$ cat config.mk
export PLATFORM = asap7
export DESIGN_NAME = uartprobe_bridge
export DESIGN_NICKNAME = d
export VERILOG_FILES = /design/src/rtl/uartprobe_bridge.sv
export SDC_FILE = /design/constraint.sdc
export NUM_CORES = 1
export LEC_CHECK = 0
export ABC_AREA = 1
export BUFFER_PORTS_ARGS = -buffer_cell BUFx2_ASAP7_75t_R
export CAP_MARGIN = 20
export CORE_AREA = 1.2 1.2 22.4 22.6
export CORNER = BC
export DETAILED_ROUTE_END_ITERATION = 7
export DIE_AREA = 0 0 23.6 23.8
export HOLD_SLACK_MARGIN = 5.0
export PLACE_DENSITY = 0.82
export SLEW_MARGIN = 10
export SYNTH_ARGS = -nofsm -noshare
export SYNTH_HDL_FRONTEND = slang
export SYNTH_SLANG_ARGS = --single-unit
$ cat constraint.sdc
# times in ps, capacitances in fF
create_clock -name clk -period 335 [get_ports clk]
set_input_delay 33.5 -clock clk [delete_from_list [all_inputs] [get_ports clk]]
set_output_delay 33.5 -clock clk [all_outputs]
set_load 1 [all_outputs]
$ cat src/rtl/uartprobe_bridge.sv
// Byte-command bridge: UART byte streams to N GPIO banks and a single-beat AXI master.
// Build option UARTPROBE_AUTOINC_EN: post-increment addr by DATA_BYTES after an OKAY AXI access.
module uartprobe_bridge #(
  parameter int          GPIO_BANKS        = 4,
  parameter int          DATA_BYTES        = 4,
  parameter int          TIMEOUT_CYCLES    = 1024,
  parameter logic [31:0] GPO_ON_RESET      = 32'b0,
  parameter logic [31:0] AXI_ADDR_ON_RESET = 32'b0
) (
  input  logic                      clk,
  input  logic                      m_areset,
  input  logic                      rx_valid,
  input  logic [7:0]                rx_data,
  output logic                      rx_ready,
  output logic                      tx_valid,
  output logic [7:0]                tx_data,
  input  logic                      tx_ready,
  output logic [32*GPIO_BANKS-1:0]  gpo,
  input  logic [32*GPIO_BANKS-1:0]  gpi,
  output logic [31:0]               m_axi_araddr,
  output logic [2:0]                m_axi_arsize,
  output logic                      m_axi_arvalid,
  input  logic                      m_axi_arready,
  input  logic [8*DATA_BYTES-1:0]   m_axi_rdata,
  input  logic [1:0]                m_axi_rresp,
  input  logic                      m_axi_rvalid,
  output logic                      m_axi_rready,
  output logic [31:0]               m_axi_awaddr,
  output logic [2:0]                m_axi_awsize,
  output logic                      m_axi_awvalid,
  input  logic                      m_axi_awready,
  output logic [8*DATA_BYTES-1:0]   m_axi_wdata,
  output logic [DATA_BYTES-1:0]     m_axi_wstrb,
  output logic                      m_axi_wvalid,
  input  logic                      m_axi_wready,
  input  logic [1:0]                m_axi_bresp,
  input  logic                      m_axi_bvalid,
  output logic                      m_axi_bready,
  output logic [2:0]                dbg_state
);

  localparam int          DW       = 8 * DATA_BYTES;
  localparam logic [2:0]  AXI_SIZE = (DATA_BYTES == 4) ? 3'd2 : (DATA_BYTES == 2) ? 3'd1 : 3'd0;
  localparam logic [2:0]  NBYTES   = 3'(DATA_BYTES);
  localparam logic [31:0] TMR_LAST = 32'(TIMEOUT_CYCLES - 1);

  typedef enum logic [2:0] {
    S_IDLE     = 3'd0,
    S_RX_ARG   = 3'd1,
    S_EXEC     = 3'd2,
    S_AXI_REQ  = 3'd3,
    S_AXI_RESP = 3'd4,
    S_TX       = 3'd5
  } state_t;

  state_t                     state_q, state_d;
  logic [3:0]                 op_q, bank_q;
  logic [31:0]                arg_q, addr_q, tmr_q;
  logic [2:0]                 arg_cnt_q, arg_need, cmd_nargs, tx_left_q;
  logic [32*GPIO_BANKS-1:0]   gpo_q;
  logic [39:0]                tx_buf_q;
  logic                       ar_pend_q, aw_pend_q, w_pend_q;
  logic                       rx_fire, tx_fire, cmd_bank_ok, bank_ok;
  logic                       resp_fire, req_done, timed_out, is_axi_wr;
  logic [31:0]                rdata_ext;
  logic [1:0]                 resp_sel;

  assign is_axi_wr     = (op_q == 4'h7);
  assign resp_sel      = is_axi_wr ? m_axi_bresp : m_axi_rresp;
  assign gpo           = gpo_q;
  assign tx_data       = tx_buf_q[39:32];
  assign m_axi_araddr  = addr_q;
  assign m_axi_awaddr  = addr_q;
  assign m_axi_arsize  = AXI_SIZE;
  assign m_axi_awsize  = AXI_SIZE;
  assign m_axi_wdata   = arg_q[DW-1:0];
  assign m_axi_wstrb   = '1;
  assign dbg_state     = state_q;

  always_comb begin
    cmd_bank_ok = ({28'd0, rx_data[3:0]} < 32'(GPIO_BANKS));
    bank_ok     = ({28'd0, bank_q} < 32'(GPIO_BANKS));
    arg_need    = is_axi_wr ? NBYTES : 3'd4;
    rdata_ext   = '0;
    rdata_ext[31 -: DW] = m_axi_rdata;
    case (rx_data[7:4])
      4'h3:    cmd_nargs = cmd_bank_ok ? 3'd4 : 3'd0;
      4'h4:    cmd_nargs = 3'd4;
      4'h7:    cmd_nargs = NBYTES;
      default: cmd_nargs = 3'd0;
    endcase
  end

  // Handshakes: a byte/beat transfers on the rising edge where valid and ready are both high;
  // a raised valid is held, with stable payload, until that edge.
  always_comb begin
    state_d       = state_q;
    rx_ready      = (state_q == S_IDLE) || (state_q == S_RX_ARG);
    tx_valid      = (state_q == S_TX);
    m_axi_arvalid = (state_q == S_AXI_REQ) && ar_pend_q;
    m_axi_awvalid = (state_q == S_AXI_REQ) && aw_pend_q;
    m_axi_wvalid  = (state_q == S_AXI_REQ) && w_pend_q;
    m_axi_rready  = (state_q == S_AXI_RESP) && !is_axi_wr;
    m_axi_bready  = (state_q == S_AXI_RESP) && is_axi_wr;
    rx_fire       = rx_valid && rx_ready;
    tx_fire       = tx_valid && tx_ready;
    resp_fire     = (state_q == S_AXI_RESP) && (is_axi_wr ? m_axi_bvalid : m_axi_rvalid);
    req_done      = !(ar_pend_q && !m_axi_arready) && !(aw_pend_q && !m_axi_awready) &&
                    !(w_pend_q && !m_axi_wready);
    // A response landing in the final cycle still wins over the abort.
    timed_out     = ((state_q == S_AXI_REQ) || (state_q == S_AXI_RESP)) &&
                    (tmr_q == TMR_LAST) && !resp_fire;
    case (state_q)
      S_IDLE:     if (rx_fire) state_d = (cmd_nargs != 3'd0) ? S_RX_ARG : S_EXEC;
      S_RX_ARG:   if (rx_fire && (arg_cnt_q == arg_need - 3'd1)) state_d = S_EXEC;
      S_EXEC:     state_d = ((op_q == 4'h6) || is_axi_wr) ? S_AXI_REQ : S_TX;
      S_AXI_REQ:  if (timed_out) state_d = S_TX; else if (req_done) state_d = S_AXI_RESP;
      S_AXI_RESP: if (timed_out || resp_fire) state_d = S_TX;
      S_TX:       if (tx_fire && (tx_left_q == 3'd1)) state_d = S_IDLE;
      default:    state_d = S_IDLE;
    endcase
  end

  always_ff @(posedge clk) begin
    if (m_areset) state_q <= S_IDLE;
    else          state_q <= state_d;
  end

  always_ff @(posedge clk) begin
    if (m_areset) begin
      op_q      <= '0;
      bank_q    <= '0;
      arg_q     <= '0;
      arg_cnt_q <= '0;
      addr_q    <= AXI_ADDR_ON_RESET;
      gpo_q     <= {GPIO_BANKS{GPO_ON_RESET}};
      tx_buf_q  <= '0;
      tx_left_q <= '0;
      tmr_q     <= '0;
      ar_pend_q <= 1'b0;
      aw_pend_q <= 1'b0;
      w_pend_q  <= 1'b0;
    end else begin
      case (state_q)
        S_IDLE: if (rx_fire) begin
          op_q      <= rx_data[7:4];
          bank_q    <= rx_data[3:0];
          arg_cnt_q <= '0;
        end
        S_RX_ARG: if (rx_fire) begin
          arg_q     <= {arg_q[23:0], rx_data};
          arg_cnt_q <= arg_cnt_q + 3'd1;
        end
        S_EXEC: begin
          tx_buf_q  <= {8'hEE, 32'h0};
          tx_left_q <= 3'd1;
          tmr_q     <= '0;
          ar_pend_q <= (op_q == 4'h6);
          aw_pend_q <= is_axi_wr;
          w_pend_q  <= is_axi_wr;
          case (op_q)
            4'h1: if (bank_ok) begin
              tx_buf_q  <= {gpi[32*bank_q +: 32], 8'h00};
              tx_left_q <= 3'd4;
            end
            4'h2: if (bank_ok) begin
              tx_buf_q  <= {gpo_q[32*bank_q +: 32], 8'h00};
              tx_left_q <= 3'd4;
            end
            4'h3: if (bank_ok) begin
              gpo_q[32*bank_q +: 32] <= arg_q;
              tx_buf_q               <= 40'h0;
            end
            4'h4: begin
              addr_q   <= arg_q;
              tx_buf_q <= 40'h0;
            end
            4'h5: begin
              tx_buf_q  <= {addr_q, 8'h00};
              tx_left_q <= 3'd4;
            end
            default: ;
          endcase
        end
        S_AXI_REQ, S_AXI_RESP: begin
          tmr_q     <= tmr_q + 32'd1;
          ar_pend_q <= ar_pend_q && !m_axi_arready;
          aw_pend_q <= aw_pend_q && !m_axi_awready;
          w_pend_q  <= w_pend_q && !m_axi_wready;
          tx_left_q <= is_axi_wr ? 3'd1 : 3'd1 + NBYTES;
          if (timed_out) begin
            ar_pend_q <= 1'b0;
            aw_pend_q <= 1'b0;
            w_pend_q  <= 1'b0;
            tx_buf_q  <= {8'h80, 32'h0};
          end else if (resp_fire) begin
            tx_buf_q <= {6'b0, resp_sel, is_axi_wr ? 32'h0 : rdata_ext};
`ifdef UARTPROBE_AUTOINC_EN
            if (resp_sel == 2'b00) addr_q <= addr_q + 32'(DATA_BYTES);
`endif
          end
        end
        S_TX: if (tx_fire) begin
          tx_buf_q  <= {tx_buf_q[31:0], 8'h00};
          tx_left_q <= tx_left_q - 3'd1;
        end
        default: ;
      endcase
    end
  end

endmodule

# After elaboration in Yosys (flattened, before gate mapping)

Cells that the tools add are included.

Add/subtract/negate cells: 4
Magnitude comparators: 2
Equal/unequal tests: 26
Shifts and indexed selects: 4
Muxes and demuxes: 38
Reduce and logical (&&, ||, !) cells: 45

Operators with widths:

| operator                                                                  | number |
|---|---|
| 128-bit by 10-bit variable part select with 32-bit output                 | 2 |
| 40-bit 2-to-1 mux                                                         | 6 |
| 40-bit case mux with 5 select lines                                       | 1 |
| 128-bit bitwise mux                                                       | 1 |
| 32-bit by 34-bit variable shift with 128-bit output, first input constant | 1 |
| 32-bit by 34-bit variable part select with 128-bit output                 | 1 |
| 40-bit case mux with 3 select lines                                       | 1 |
| 32-bit case mux with 2 select lines                                       | 1 |
| 3-bit 2-to-1 mux                                                          | 13 |
| 9-bit negator with 34-bit output                                          | 1 |
| 32-bit by 1-bit adder with 32-bit output, second input constant           | 1 |
| 32-bit by 10-bit == test with 1-bit output, second input constant         | 1 |
| 32-bit 2-to-1 mux                                                         | 1 |
| 4-bit by 3-bit == test with 1-bit output, second input constant           | 6 |
| 3-bit case mux with 2 select lines                                        | 3 |
| 3-bit case mux with 6 select lines                                        | 1 |
| 1-bit logical AND                                                         | 17 |
| 4-bit by 2-bit == test with 1-bit output, second input constant           | 3 |
| 3-bit by 2-bit == test with 1-bit output, second input constant           | 3 |
| 3-bit case mux with 3 select lines                                        | 1 |
| 3-bit AND reduction                                                       | 3 |
| 1-bit logical NOT                                                         | 8 |
| 4-bit by 3-bit < comparator with 1-bit output, second input constant      | 2 |
| 2-bit by 1-bit inequality test with 1-bit output, second input constant   | 4 |
| 17 further kinds                                                          | 37 |

Register bits after elaboration: 284
Input bits: 181
Output and inout bits: 252
Logic and storage cells: 132

# Longest topological paths before layout

Gate-level depths: netlist of the first run.

Depth in word-level cells: 8
Mapped depth: 12
Mapped depth without buffers: 11

# Worst setup path after synthesis of the first run

OpenSTA, ideal clock, no wires.

Path type: reg-to-reg
Start: register op_q[0]
End: register tx_buf_q[12]
Setup time: 15.4 ps
Arrival time: 228.6 ps
Path slack: 91.0 ps
Cell stages (with the launch flop): 12
Buffers on the path: 1
Period minus slack after synthesis: 244.0 ps
Cells stage by stage: DFFHQNx1 -> INVx1 -> NAND2x1 -> NOR2x1 -> INVx3 -> NAND2x1 -> AOI21x1 -> NOR2x2 -> BUFx6f -> OAI21x1 -> NOR3x1 -> NOR2x1

Cells in the longest elaborated chain, start to end: 7

RTL lines:

| item                                                                                        | line | text |
|---|---|---|
| start, declared                                                                             | 57   | `logic [3:0] op_q, bank_q;` |
| start signal, assigned                                                                      | 146  | `op_q <= rx_data[7:4];` |
| 4-bit by 3-bit == test with 1-bit output                                                    | 68   | `assign is_axi_wr = (op_q == 4'h7);` |
| 1-bit 2-to-1 mux                                                                            | 107  | `resp_fire = (state_q == S_AXI_RESP) && (is_axi_wr ? m_axi_bvalid : m_axi_rvalid);` |
| 1-bit logical AND                                                                           | 107  |  |
| 1-bit logical NOT                                                                           | 112  | `(tmr_q == TMR_LAST) && !resp_fire;` |
| 1-bit logical AND                                                                           | 112  |  |
| 3-bit inequality test (no source line) or 40-bit 2-to-1 mux (tied branches)                 | --   |  |
| 3-bit AND reduction (no source line) or 40-bit case mux with 3 select lines (tied branches) | --   |  |
| end signal, assigned                                                                        | 155  | `tx_buf_q <= {8'hEE, 32'h0};` |
| end signal, assigned                                                                        | 163  | `tx_buf_q <= {gpi[32*bank_q +: 32], 8'h00};` |
| end signal, assigned                                                                        | 167  | `tx_buf_q <= {gpo_q[32*bank_q +: 32], 8'h00};` |
| end, declared                                                                               | 61   | `logic [39:0] tx_buf_q;` |

Several ways; a longest one is shown, not always the timed one. The select of a mux whose other input is x is not followed.
A chain may end at the register's enable or synchronous reset.

# Final worst setup path of the first run

Start: register state_q[1], in the netlist dbg_state[1]
End: output port tx_valid

Cells in the longest elaborated chain, start to end: 1

RTL lines:

| item                   | line | text |
|---|---|---|
| start, declared        | 56   | `state_t state_q, state_d;` |
| start signal, assigned | 126  | `else state_q <= state_d;` |
| 3-bit == test          | 99   | `tx_valid = (state_q == S_TX);` |
| end, declared          | 15   | `output logic tx_valid,` |

Every way passes these cells.

==> run metrics, run 1 <==
final slew viol count=0; sw power=2.08 mW; post-DP HPWL=5.61 mm; sequential share of power=0.322; Avg Cell Area, Syn=0.120 um2; worst hold start=gpi[30]; outcome=finished, final reports clean; leading post-synthesis cells by cell area=DFFHQNx1, NAND2x1, NOR2x1, AOI22x1, OA211x2; max_cap viols=0; combinational power share=0.455; Post-Synthesis Cells=2073; CTS Sinks=284; Mapped Area=248 um2; XOR/XNOR share of the synthesized area=0.00129; Pre-antenna DRT Iters=5; register area share after synthesis=0.334; cell accounting for the most synthesized area=DFFHQNx1; Worst Hold Path Cells=6; I/O pin total=433; worst path arrival time=280 ps; Slowest cell on crit path=DFFHQNx1; Initial Utilization=0.558; height of the die=23.8 um; clock skew=6.25 ps; pwr/cell area=17500 nW/um2; # rows=78; FFs w/ async S/R, synth=0; slowest cell delay on critical path=61 ps; Die ar.=562 um2; Post-DRT Antenna Nets=0; Period Utilization, post-route=0.936; Final Routed Wirelength=7.49 mm; main combinational cell family by area after synthesis=compound AO/OA/AOI/OAI gates; crit path time final=314 ps; Top Family by Delay on Critical Path=buffers and inverters; Via Count=21300; H-tree depth=2; placed insts=2514; Buf/Inv on CP=4; WP data required=302 ps; area fraction in compound gates after synthesis=0.310; Pint=3.03 mW; post-synth top area share=0.334; Core Region=445 um2; # fillers=2332; synthesis-to-finish area growth=17.4%; fin cells=2683; global-route wire length before repair=11.0 mm; share of layout cells above drive strength 1=0.380; grt total ovfl=0; Fin. Hold Viols=0; commonest non-fill, non-tap cells in the layout=BUFx2, DFFHQNx1, INVx1; setup_tns=0 ps; clk buf depth=3; Tot Pwr=5.10 mW; CP Cell Sequence=INVx6, BUFx3, NOR2x1, NAND2x1, INVx2, BUFx2; RR Startpoint=dbg_state[2]$_SDFFE_PP0P_; final setup fails=0; Placed Area=274 um2; Distinct cells, synth=41; CP startpoint kind=flip-flop; die width=23.6 um; most common library cell in the layout ignoring fill and taps=BUFx2; CTS buffer count=34; reg2reg end=tx_buf_q[19]$_SDFFE_PP0P_; fmax=3190 MHz; largest net degree at the start of global routing=79; clock latency on the worst-skew pair=75 ps; GP Congestion=0.629; Most used DFF post-synth=DFFHQNx1; Crit. End Element=primary output; RSZ-0062 raised after global routing=no; initial DRC count=449; simple-gate share of the synthesized area=0.243; Syn. warnings=1; Worst-Margin Slew=156 ps; Switching Share=0.407; ANT cells=0; clk slew on worst S/H paths=12 ps; GR Util All Layers=0.154; routed wire length per instance=2.79 um; Leak=192 nW; drt drc=0; kind of critical path=reg2out; Slew HR=0.513; CTS tree=built; crit path max fanout=26; reg2reg path depth=10; Reg2Reg Setup Slack=23 ps; VDD IR max=12.3 mV; vias in the first global route=19000; Post-CTS Setup Repair Bufs=0; min-delay worst type=in2reg; post-layout util=0.655; nets=2688; Finished Cell Area=291 um2; Adder-Cell Fraction of Synth Area=0; #FFs+latches synth=284; Clock power frac=0.223; clk root buf=BUFx4; PortBufs=422; vias per cell=7.93; WHS Endpoint=tx_buf_q[38]$_SDFFE_PP0P_
## stage by stage
| step | setup slack, ps | hold WS, ps |
|---|---|---|
| after global routing | 12.0 | 5.89 |
| final | 21.5 | 8.59 |
| after floorplan | 91.0 | 36.4 |
| after CTS | 6.64 | 5.01 |
| after detailed placement | 39.9 | 39.4 |
| after global placement | 44.9 | 39.0 |
## state kept, by name (all words and copies together) (netlist names)
name          flops
m_axi_wdata      32
ar_pend_q         1
bank_q            4
dbg_state         3
w_pend_q          1
gpo             128
m_axi_araddr     32
tmr_q            32
tx_left_q         3
arg_cnt_q         3
op_q              4
aw_pend_q         1
tx_buf_q         40
## cell type report
cell class / count / area (um2) / area share
clock buffer: 56 / 8.81 / 0.0302
inverter: 289 / 12.9 / 0.0442
multi-input combinational: 1304 / 138 / 0.473
tap: 156 / 4.55 / 0.0156
timing repair buffer: 584 / 44.2 / 0.152
sequential: 284 / 82.8 / 0.284
tie: 10 / 0.437 / 0.00150
## metal layers
layer,vias to the layer above,wire (um),global-route usage
M1,7692,-,-
M2,11300,2490,0.353
M3,1961,3330,0.289
M4,329,1300,0.0717
M5,2,369,0.0416
M6,0,0,0
M7,-,0,0
## logic make-up after synthesis
group                  Yosys count
AO/OA/AOI/OAI                  659
buffers and inverters          483
other                            2
AND/OR/NAND/NOR                643
XOR/XNOR                         2
flip-flops                     284
## worst max-delay path by stage
stage | slack, ps | end | cells past startpoint | from
after floorplan | 91 | tx_buf_q[12]$_SDFFE_PP0P_ | 11 | op_q[0]$_SDFFE_PP0P_
after global placement | 45 | tx_buf_q[30]$_SDFFE_PP0P_ | 10 | dbg_state[1]$_SDFFE_PP0P_
after detailed placement | 40 | tx_buf_q[28]$_SDFFE_PP0P_ | 10 | dbg_state[2]$_SDFFE_PP0P_
after CTS | 7 | tx_valid | 6 | dbg_state[1]$_SDFFE_PP0P_
after global routing | 12 | tx_valid | 6 | dbg_state[1]$_SDFFE_PP0P_
final | 21 | tx_valid | 6 | dbg_state[1]$_SDFFE_PP0P_
## synth_stat cells (all sizes together) (37+ instances only)
cell    count
INV       289
AO21       85
AOI21     115
OA21       96
AOI22     109
DFFHQN    284
AND3       37
NAND2     283
BUF       194
NOR2      187
AND2       57
OA211     135
OAI21      95
## worst min-delay path: stages
cell and delay [ps]:
BUFx2 11, AOI22x1 7, AOI21x1 8, OAI21x1 9, AND3x1 18, NOR2x1 7
## repair_timing
| action | 4_1_cts | 5_1_grt |
|---|---|---|
| hold buffers | 108 | 5 |
| hold endpoints to repair | 54 | 5 |
| resized for setup | 0 | 1 |
| endpoints found under the setup margin | 0 | 1 |
## power groups by stage
| stage | Combinational, mW | Sequential (mW) | Clock, mW |
|---|---|---|---|
| after floorplan | 1.92 | 1.65 | 0 |
| after global placement | 2.23 | 1.68 | 0 |
| after detailed placement | 2.25 | 1.68 | 0 |
| after CTS | 2.30 | 1.64 | 1.13 |
| after global routing | 2.40 | 1.65 | 1.17 |
| final | 2.32 | 1.64 | 1.14 |
(Power assumes the default switching activity.)
==> run 2, diff against run 1 <==
ABC_AREA = not set   (was 1)
CORE_AREA = 1.2 1.2 22.1 22.3   (was 1.2 1.2 22.4 22.6)
DIE_AREA = 0 0 23.3 23.5   (was 0 0 23.6 23.8)
==> run 2 against run 1 <==
Effect of this change: cell area shrank 4.2%; critical path type is now reg2reg; largest cell class unchanged; sequential cell count stayed put; utilization down 1.1 points; die area fell by 2.5%; largest power group unchanged.
==> run metrics, run 2 <==
Post-Synthesis Cells=2039 (-1.6%); global-route wire length before repair=11.0 mm (+0.37%); outcome=finished, final reports clean; CTS tree=built; Fin. Hold Viols=0 (unchanged); register area share after synthesis=0.344 (+0.0107); Distinct cells, synth=41 (unchanged); share of layout cells above drive strength 1=0.465 (+0.0859); Pint=3.07 mW (+1.4%); Avg Cell Area, Syn=0.118 um2 (-1.5%); #FFs+latches synth=284 (unchanged); post-DP HPWL=5.49 mm (-2.2%); GR Util All Layers=0.157 (+0.00301); min-delay worst type=in2reg; GP Congestion=0.619 (-1.6%); worst path arrival time=378 ps (+98 ps); Worst-Margin Slew=184 ps (+28.3 ps); most common cell in the netlist=INVx1; leading post-synthesis cells by cell area=DFFHQNx1, OA211x2, AO21x1, BUFx2, INVx1; combinational power share=0.441 (-0.014); max_cap viols=0 (unchanged); max reg flops=128 (unchanged); clock skew=5.30 ps (-0.944 ps); WP data required=402 ps (+100 ps); cts repair resizes=0 (unchanged); kind of critical path=reg2reg; die width=23.3 um (-1.3%); initial DRC count=594 (+32%); Final Routed Wirelength=7.49 mm (about the same); vias per cell=8.42 (+6.2%); vias in the first global route=19000 (+0.30%); height of the die=23.5 um (-1.3%); hold_ws=8.85 ps (+0.262 ps); CTS buffer count=35 (+2.9%); Switching Share=0.369 (-0.0378); Initial Utilization=0.555 (-0.00330); synthesis-to-finish area growth=16.1%; Core Region=433 um2 (-2.5%); # fillers=2327 (-0.21%); final setup fails=0 (unchanged); largest net degree at the start of global routing=97 (+23%); Syn. warnings=1 (unchanged); Clock power frac=0.232 (+0.009); clk slew on worst S/H paths=11 ps (about the same); Post-DRT Antenna Nets=0 (unchanged); CP startpoint kind=flip-flop; crit path max fanout=32 (+23%); Mapped Area=240 um2 (-3.1%); Slew HR=0.424 (-0.0884); slowest cell delay on critical path=72 ps (+10 ps); Post-CTS Setup Repair Bufs=0 (unchanged); ANT cells=0 (unchanged); sw power=1.79 mW (-14%); clock latency on the worst-skew pair=73 ps (-2 ps); clk root buf=BUFx4; FFs w/ async S/R, synth=0 (unchanged); Placed Area=263 um2 (-4.2%); fmax=3210 MHz (+0.56%); setup_tns=0 ps (unchanged); commonest non-fill, non-tap cells in the layout=BUFx2, INVx1, OA211x2; nets=2600 (-3.3%); CP Cell Sequence=INVx4, AND3x1, AND5x1, NAND2x1, OA211x2; PortBufs=422 (unchanged); H-tree depth=2 (unchanged); sequential share of power=0.327 (+0.005); Leak=194 nW (+0.77%); Finished Cell Area=279 um2 (-4.2%); routed wire length per instance=2.89 um (+3.3%); Most used DFF post-synth=DFFHQNx1; I/O pin total=433 (unchanged); Crit. End Element=flip-flop; drt drc=0 (unchanged); clk buf depth=3 (unchanged); M4 wire len=1.24 mm (-4.0%); final slew viol count=0 (unchanged); Period Utilization, post-route=0.931 (-0.00522); # rows=77 (-1.3%); Routed M3 length=3.38 mm (+1.2%); Pre-antenna DRT Iters=4 (-1); Post-CTS Hold Buffers=101 (-6.5%); Die ar.=548 um2 (-2.5%); cell accounting for the most synthesized area=DFFHQNx1; Via Count=21800 (+2.7%); M2 WL=2.49 mm (unchanged); grt total ovfl=0 (unchanged); pwr/cell area=17400 nW/um2 (-0.52%); post-synth top area share=0.344 (+0.0107); synth cell count leaders=INVx1, OA211x2, DFFHQNx1, BUFx2, AO21x1; RSZ-0062 raised after global routing=no; crit path time final=312 ps (-1.75 ps); VDD IR max=6.51 mV (-47%); top sig layer=M6; most common library cell in the layout ignoring fill and taps=BUFx2; CTS Sinks=284 (unchanged); Slowest cell on crit path=NAND2x1
[run 2: cell count changes after synthesis, moves of 38 or more]
cell / before / now
OR3x1: 2 / 58
AND4x1: 7 / 45
OA211x2: 135 / 287
OAI21x1: 95 / 53
AOI21x1: 115 / 36
NAND2x1: 278 / 136
AOI22x1: 109 / 0
BUFx2: 175 / 218
AO21x1: 85 / 216
NOR2x1: 183 / 12
[run 2: cell type report]
type                            count  area (um2)  share of cell area
Multi-Input combinational cell   1212         127               0.453
Tie cell                           10       0.437             0.00157
Tap cell                          154        4.49              0.0161
Sequential cell                   284        82.8               0.297
Timing Repair Buffer              565        42.2               0.151
Clock buffer                       59        8.82              0.0316
Inverter                          311        13.7              0.0492
[run 2: layer usage]
layer | global-route usage | vias up
M1 | - | 7802
M2 | 0.381 | 11400
M3 | 0.297 | 2278
M4 | 0.0479 | 364
M5 | 0.0440 | 2
M6 | 0 | 0
M7 | 0 | -
[run 2: power groups by stage]
stage	clock network, mW	logic (mW)	registers (mW)
after floorplan	0	1.84	1.59
after global placement	0	2.06	1.63
after detailed placement	0	2.08	1.63
after CTS	1.12	2.11	1.59
after global routing	1.16	2.21	1.59
final	1.13	2.14	1.59
[run 2: worst paths after layout]
kind	slack (ps)	to	start	depth (start not counted)
max	23	gpo[81]$_SDFFE_PP0P_	dbg_state[1]$_SDFFE_PP0P_	5
min reg2reg	43	tx_buf_q[35]$_SDFFE_PP0P_	tx_buf_q[35]$_SDFFE_PP0P_	1
max reg2reg	23	gpo[81]$_SDFFE_PP0P_	dbg_state[1]$_SDFFE_PP0P_	5
min	9	tx_buf_q[32]$_SDFFE_PP0P_	m_axi_bresp[0]	5
[run 2: worst max-delay path: cells and delay by family (launching register included)]
kind	cells	cell delay, ps
AND/OR/NAND/NOR	3	160
flip-flops	1	58
buffers and inverters	1	16
AO/OA/AOI/OAI	1	50
[run 2: per-stage QoR]
stage | power [mW] | setup WS (ps) | cells | util
after floorplan | 3.43 | 108 | 2047 | -
after global placement | 3.69 | 40.7 | 2435 | 0.607
after detailed placement | 3.71 | 35.6 | 2435 | 0.607
after CTS | 4.82 | 41.0 | 2595 | 0.644
after global routing | 4.97 | 19.3 | 2595 | 0.644
final | 4.86 | 23.2 | 2595 | 0.644
[run 2: kinds of logic (layout without fill, tap and decap cells)]
group	after synthesis	after routing	synth area share
compound gates	744	744	0.343
xor+xnor	17	17	0.0113
buf+inv	541	935	0.129
flops	284	284	0.344
other cells	2	10	0.000364
simple gates	451	451	0.172
==> run 3, diff against run 2 <==
RECOVER_POWER = 100   (was not set)
SETUP_SLACK_MARGIN = 40.0   (was not set)
==> run 3 against run 2 <==
Effect of this change: clock skew up 0.57 ps; clock-buffer cell count unchanged; via count down 0.53%; die area unchanged; sequential cell count unchanged; first-iteration DRC count up 7.9%; highest routed layer unchanged.
==> run metrics, run 3 (synthesis results as in run 2) <==
Routed M3 length=3.37 mm (-0.12%); final slew viol count=0 (unchanged); crit path max fanout=96 (+200%); I/O pin total=433 (unchanged); Slowest cell on crit path=DFFHQNx1; die width=23.3 um (unchanged); Crit. End Element=flip-flop; Finished Cell Area=279 um2 (about the same); CTS buffer count=35 (unchanged); Period Utilization, post-route=0.931 (about the same); RR Startpoint=dbg_state[1]$_SDFFE_PP0P_; clk slew on worst S/H paths=11 ps (about the same); RSZ-0062 raised after global routing=no; Final WS setup=23.2 ps (-0.0243 ps); placed insts=2435 (unchanged); Worst-Margin Slew=187 ps (+2.95 ps); post-layout util=0.644 (about the same); GP Congestion=0.619 (unchanged); pwr/cell area=17400 nW/um2 (about the same); clock skew=5.87 ps (+0.569 ps); CTS tree=built; most common library cell in the layout ignoring fill and taps=BUFx2; Reg2Reg Setup Slack=23 ps (about the same); Initial Utilization=0.555 (unchanged); # rows=77 (unchanged); fmax=3210 MHz (about the same); clock latency on the worst-skew pair=72 ps (about the same); M4 wire len=1.22 mm (-1.6%); slowest cell delay on critical path=53 ps (-18 ps); Pre-antenna DRT Iters=7 (+3); Placed Area=263 um2 (unchanged); max reg flops=128 (unchanged); largest net degree at the start of global routing=97 (unchanged); clk buf depth=3 (unchanged); CTS Sinks=284 (unchanged); fin cells=2595 (unchanged); Final Routed Wirelength=7.48 mm (-0.11%); routed wire length per instance=2.88 um (-0.11%); min-delay worst type=in2reg; crit path from=dbg_state[1]$_SDFFE_PP0P_; Via Count=21700 (-0.53%); H-tree depth=2 (unchanged); CP startpoint kind=flip-flop; Reg area=82.8 um2 (unchanged); kind of critical path=reg2reg; nets=2600 (unchanged); Leak=194 nW (about the same); vias per cell=8.37 (-0.53%); commonest non-fill, non-tap cells in the layout=BUFx2, INVx1, OA211x2; height of the die=23.5 um (unchanged); outcome=finished, final reports clean; final setup fails=0 (unchanged); max_cap viols=0 (unchanged); synthesis-to-finish area growth=16.1% (about the same); Die ar.=548 um2 (unchanged); WP data required=397 ps (-5 ps); worst hold start=m_axi_bresp[0]; # fillers=2328 (+0.043%); worst path arrival time=374 ps (-5 ps); setup_tns=0 ps (unchanged); Core Region=433 um2 (unchanged); drt drc=0 (unchanged); clk root buf=BUFx4; share of layout cells above drive strength 1=0.466 (about the same); Fin. Hold Viols=0 (unchanged); top sig layer=M6; VDD IR max=6.48 mV (-0.48%); PortBufs=422 (unchanged); GR Util All Layers=0.157 (unchanged); CP Cell Sequence=INVx1, AND3x1, BUFx3, AND5x2, BUFx6f, AO21x1, OA211x2; Post-CTS Setup Repair Bufs=0 (unchanged); grt total ovfl=0 (unchanged); Multi-input gate area=127 um2 (+0.14%); post-DP HPWL=5.49 mm (unchanged); global-route wire length before repair=11.0 mm (unchanged); Slew HR=0.415 (-0.00923); M2 WL=2.51 mm (+0.68%); ANT cells=0 (unchanged); Place WS=35.6 ps (unchanged); vias in the first global route=19000 (unchanged); Post-DRT Antenna Nets=0 (unchanged); crit path time final=312 ps (+0.0243 ps); initial DRC count=641 (+7.9%)
run 3: changes by cell type in the layout (fill, tap and decap cells not counted):
| cell | before | now |
|---|---|---|
| BUFx2 | 535 | 543 |
| BUFx3 | 35 | 27 |
| NAND2x1 | 136 | 133 |
| NAND2x2 | 0 | 3 |
| INVx1 | 307 | 309 |
| INVx4 | 2 | 0 |
run 3: timing repair:
| item | in CTS | in global routing |
|---|---|---|
| gates resized for setup | 0 | 5 |
| hold buffers | 101 | 0 |
| setup endpoints to repair | 0 | 77 |
| hold endpoints to repair | 58 | 0 |
run 3: worst paths after layout:
kind	endpoint	cells past startpoint
worst min register to register	tx_buf_q[35]$_SDFFE_PP0P_	1
worst min-delay path	tx_buf_q[32]$_SDFFE_PP0P_	5
worst max-delay path	gpo[77]$_SDFFE_PP0P_	7
worst max register to register	gpo[77]$_SDFFE_PP0P_	7
run 3: cell type report:
| type | count | area share |
|---|---|---|
| Clock buffer | 59 | 0.0316 |
| Inverter | 311 | 0.0489 |
| Multi-Input combinational cell | 1212 | 0.454 |
| Sequential cell | 284 | 0.297 |
| Tap cell | 154 | 0.0161 |
| Tie cell | 10 | 0.00157 |
| Timing Repair Buffer | 565 | 0.151 |
run 3: report_power, final:
group          internal, mW  switching [mW]
clock network         0.652           0.475
logic                 0.916            1.23
registers              1.50          0.0917
total                  3.06            1.79
run 3: worst max-delay path, delay by kind of cell (launching register included):
family,cells,cell delay [ps]
and+or+nand+nor,2,66
buffers and inverters,3,81
AOI/OAI and AO/OA,2,47
DFF,1,53
run 3: metal layers:
| layer | GRT usage | vias to the layer above |
|---|---|---|
| M1 | - | 7802 |
| M3 | 0.297 | 2241 |
| M5 | 0.0440 | 2 |
| M6 | 0 | 0 |
| M2 | 0.381 | 11300 |
| M7 | 0 | - |
| M4 | 0.0479 | 360 |
run 3: metrics by stage:
step	total power [mW]	hold WS, ps
after global routing	4.97	5.24
after CTS	4.82	5.08
after detailed placement	3.71	41.7
final	4.86	7.93
after global placement	3.69	42.8
after floorplan	3.43	40.6
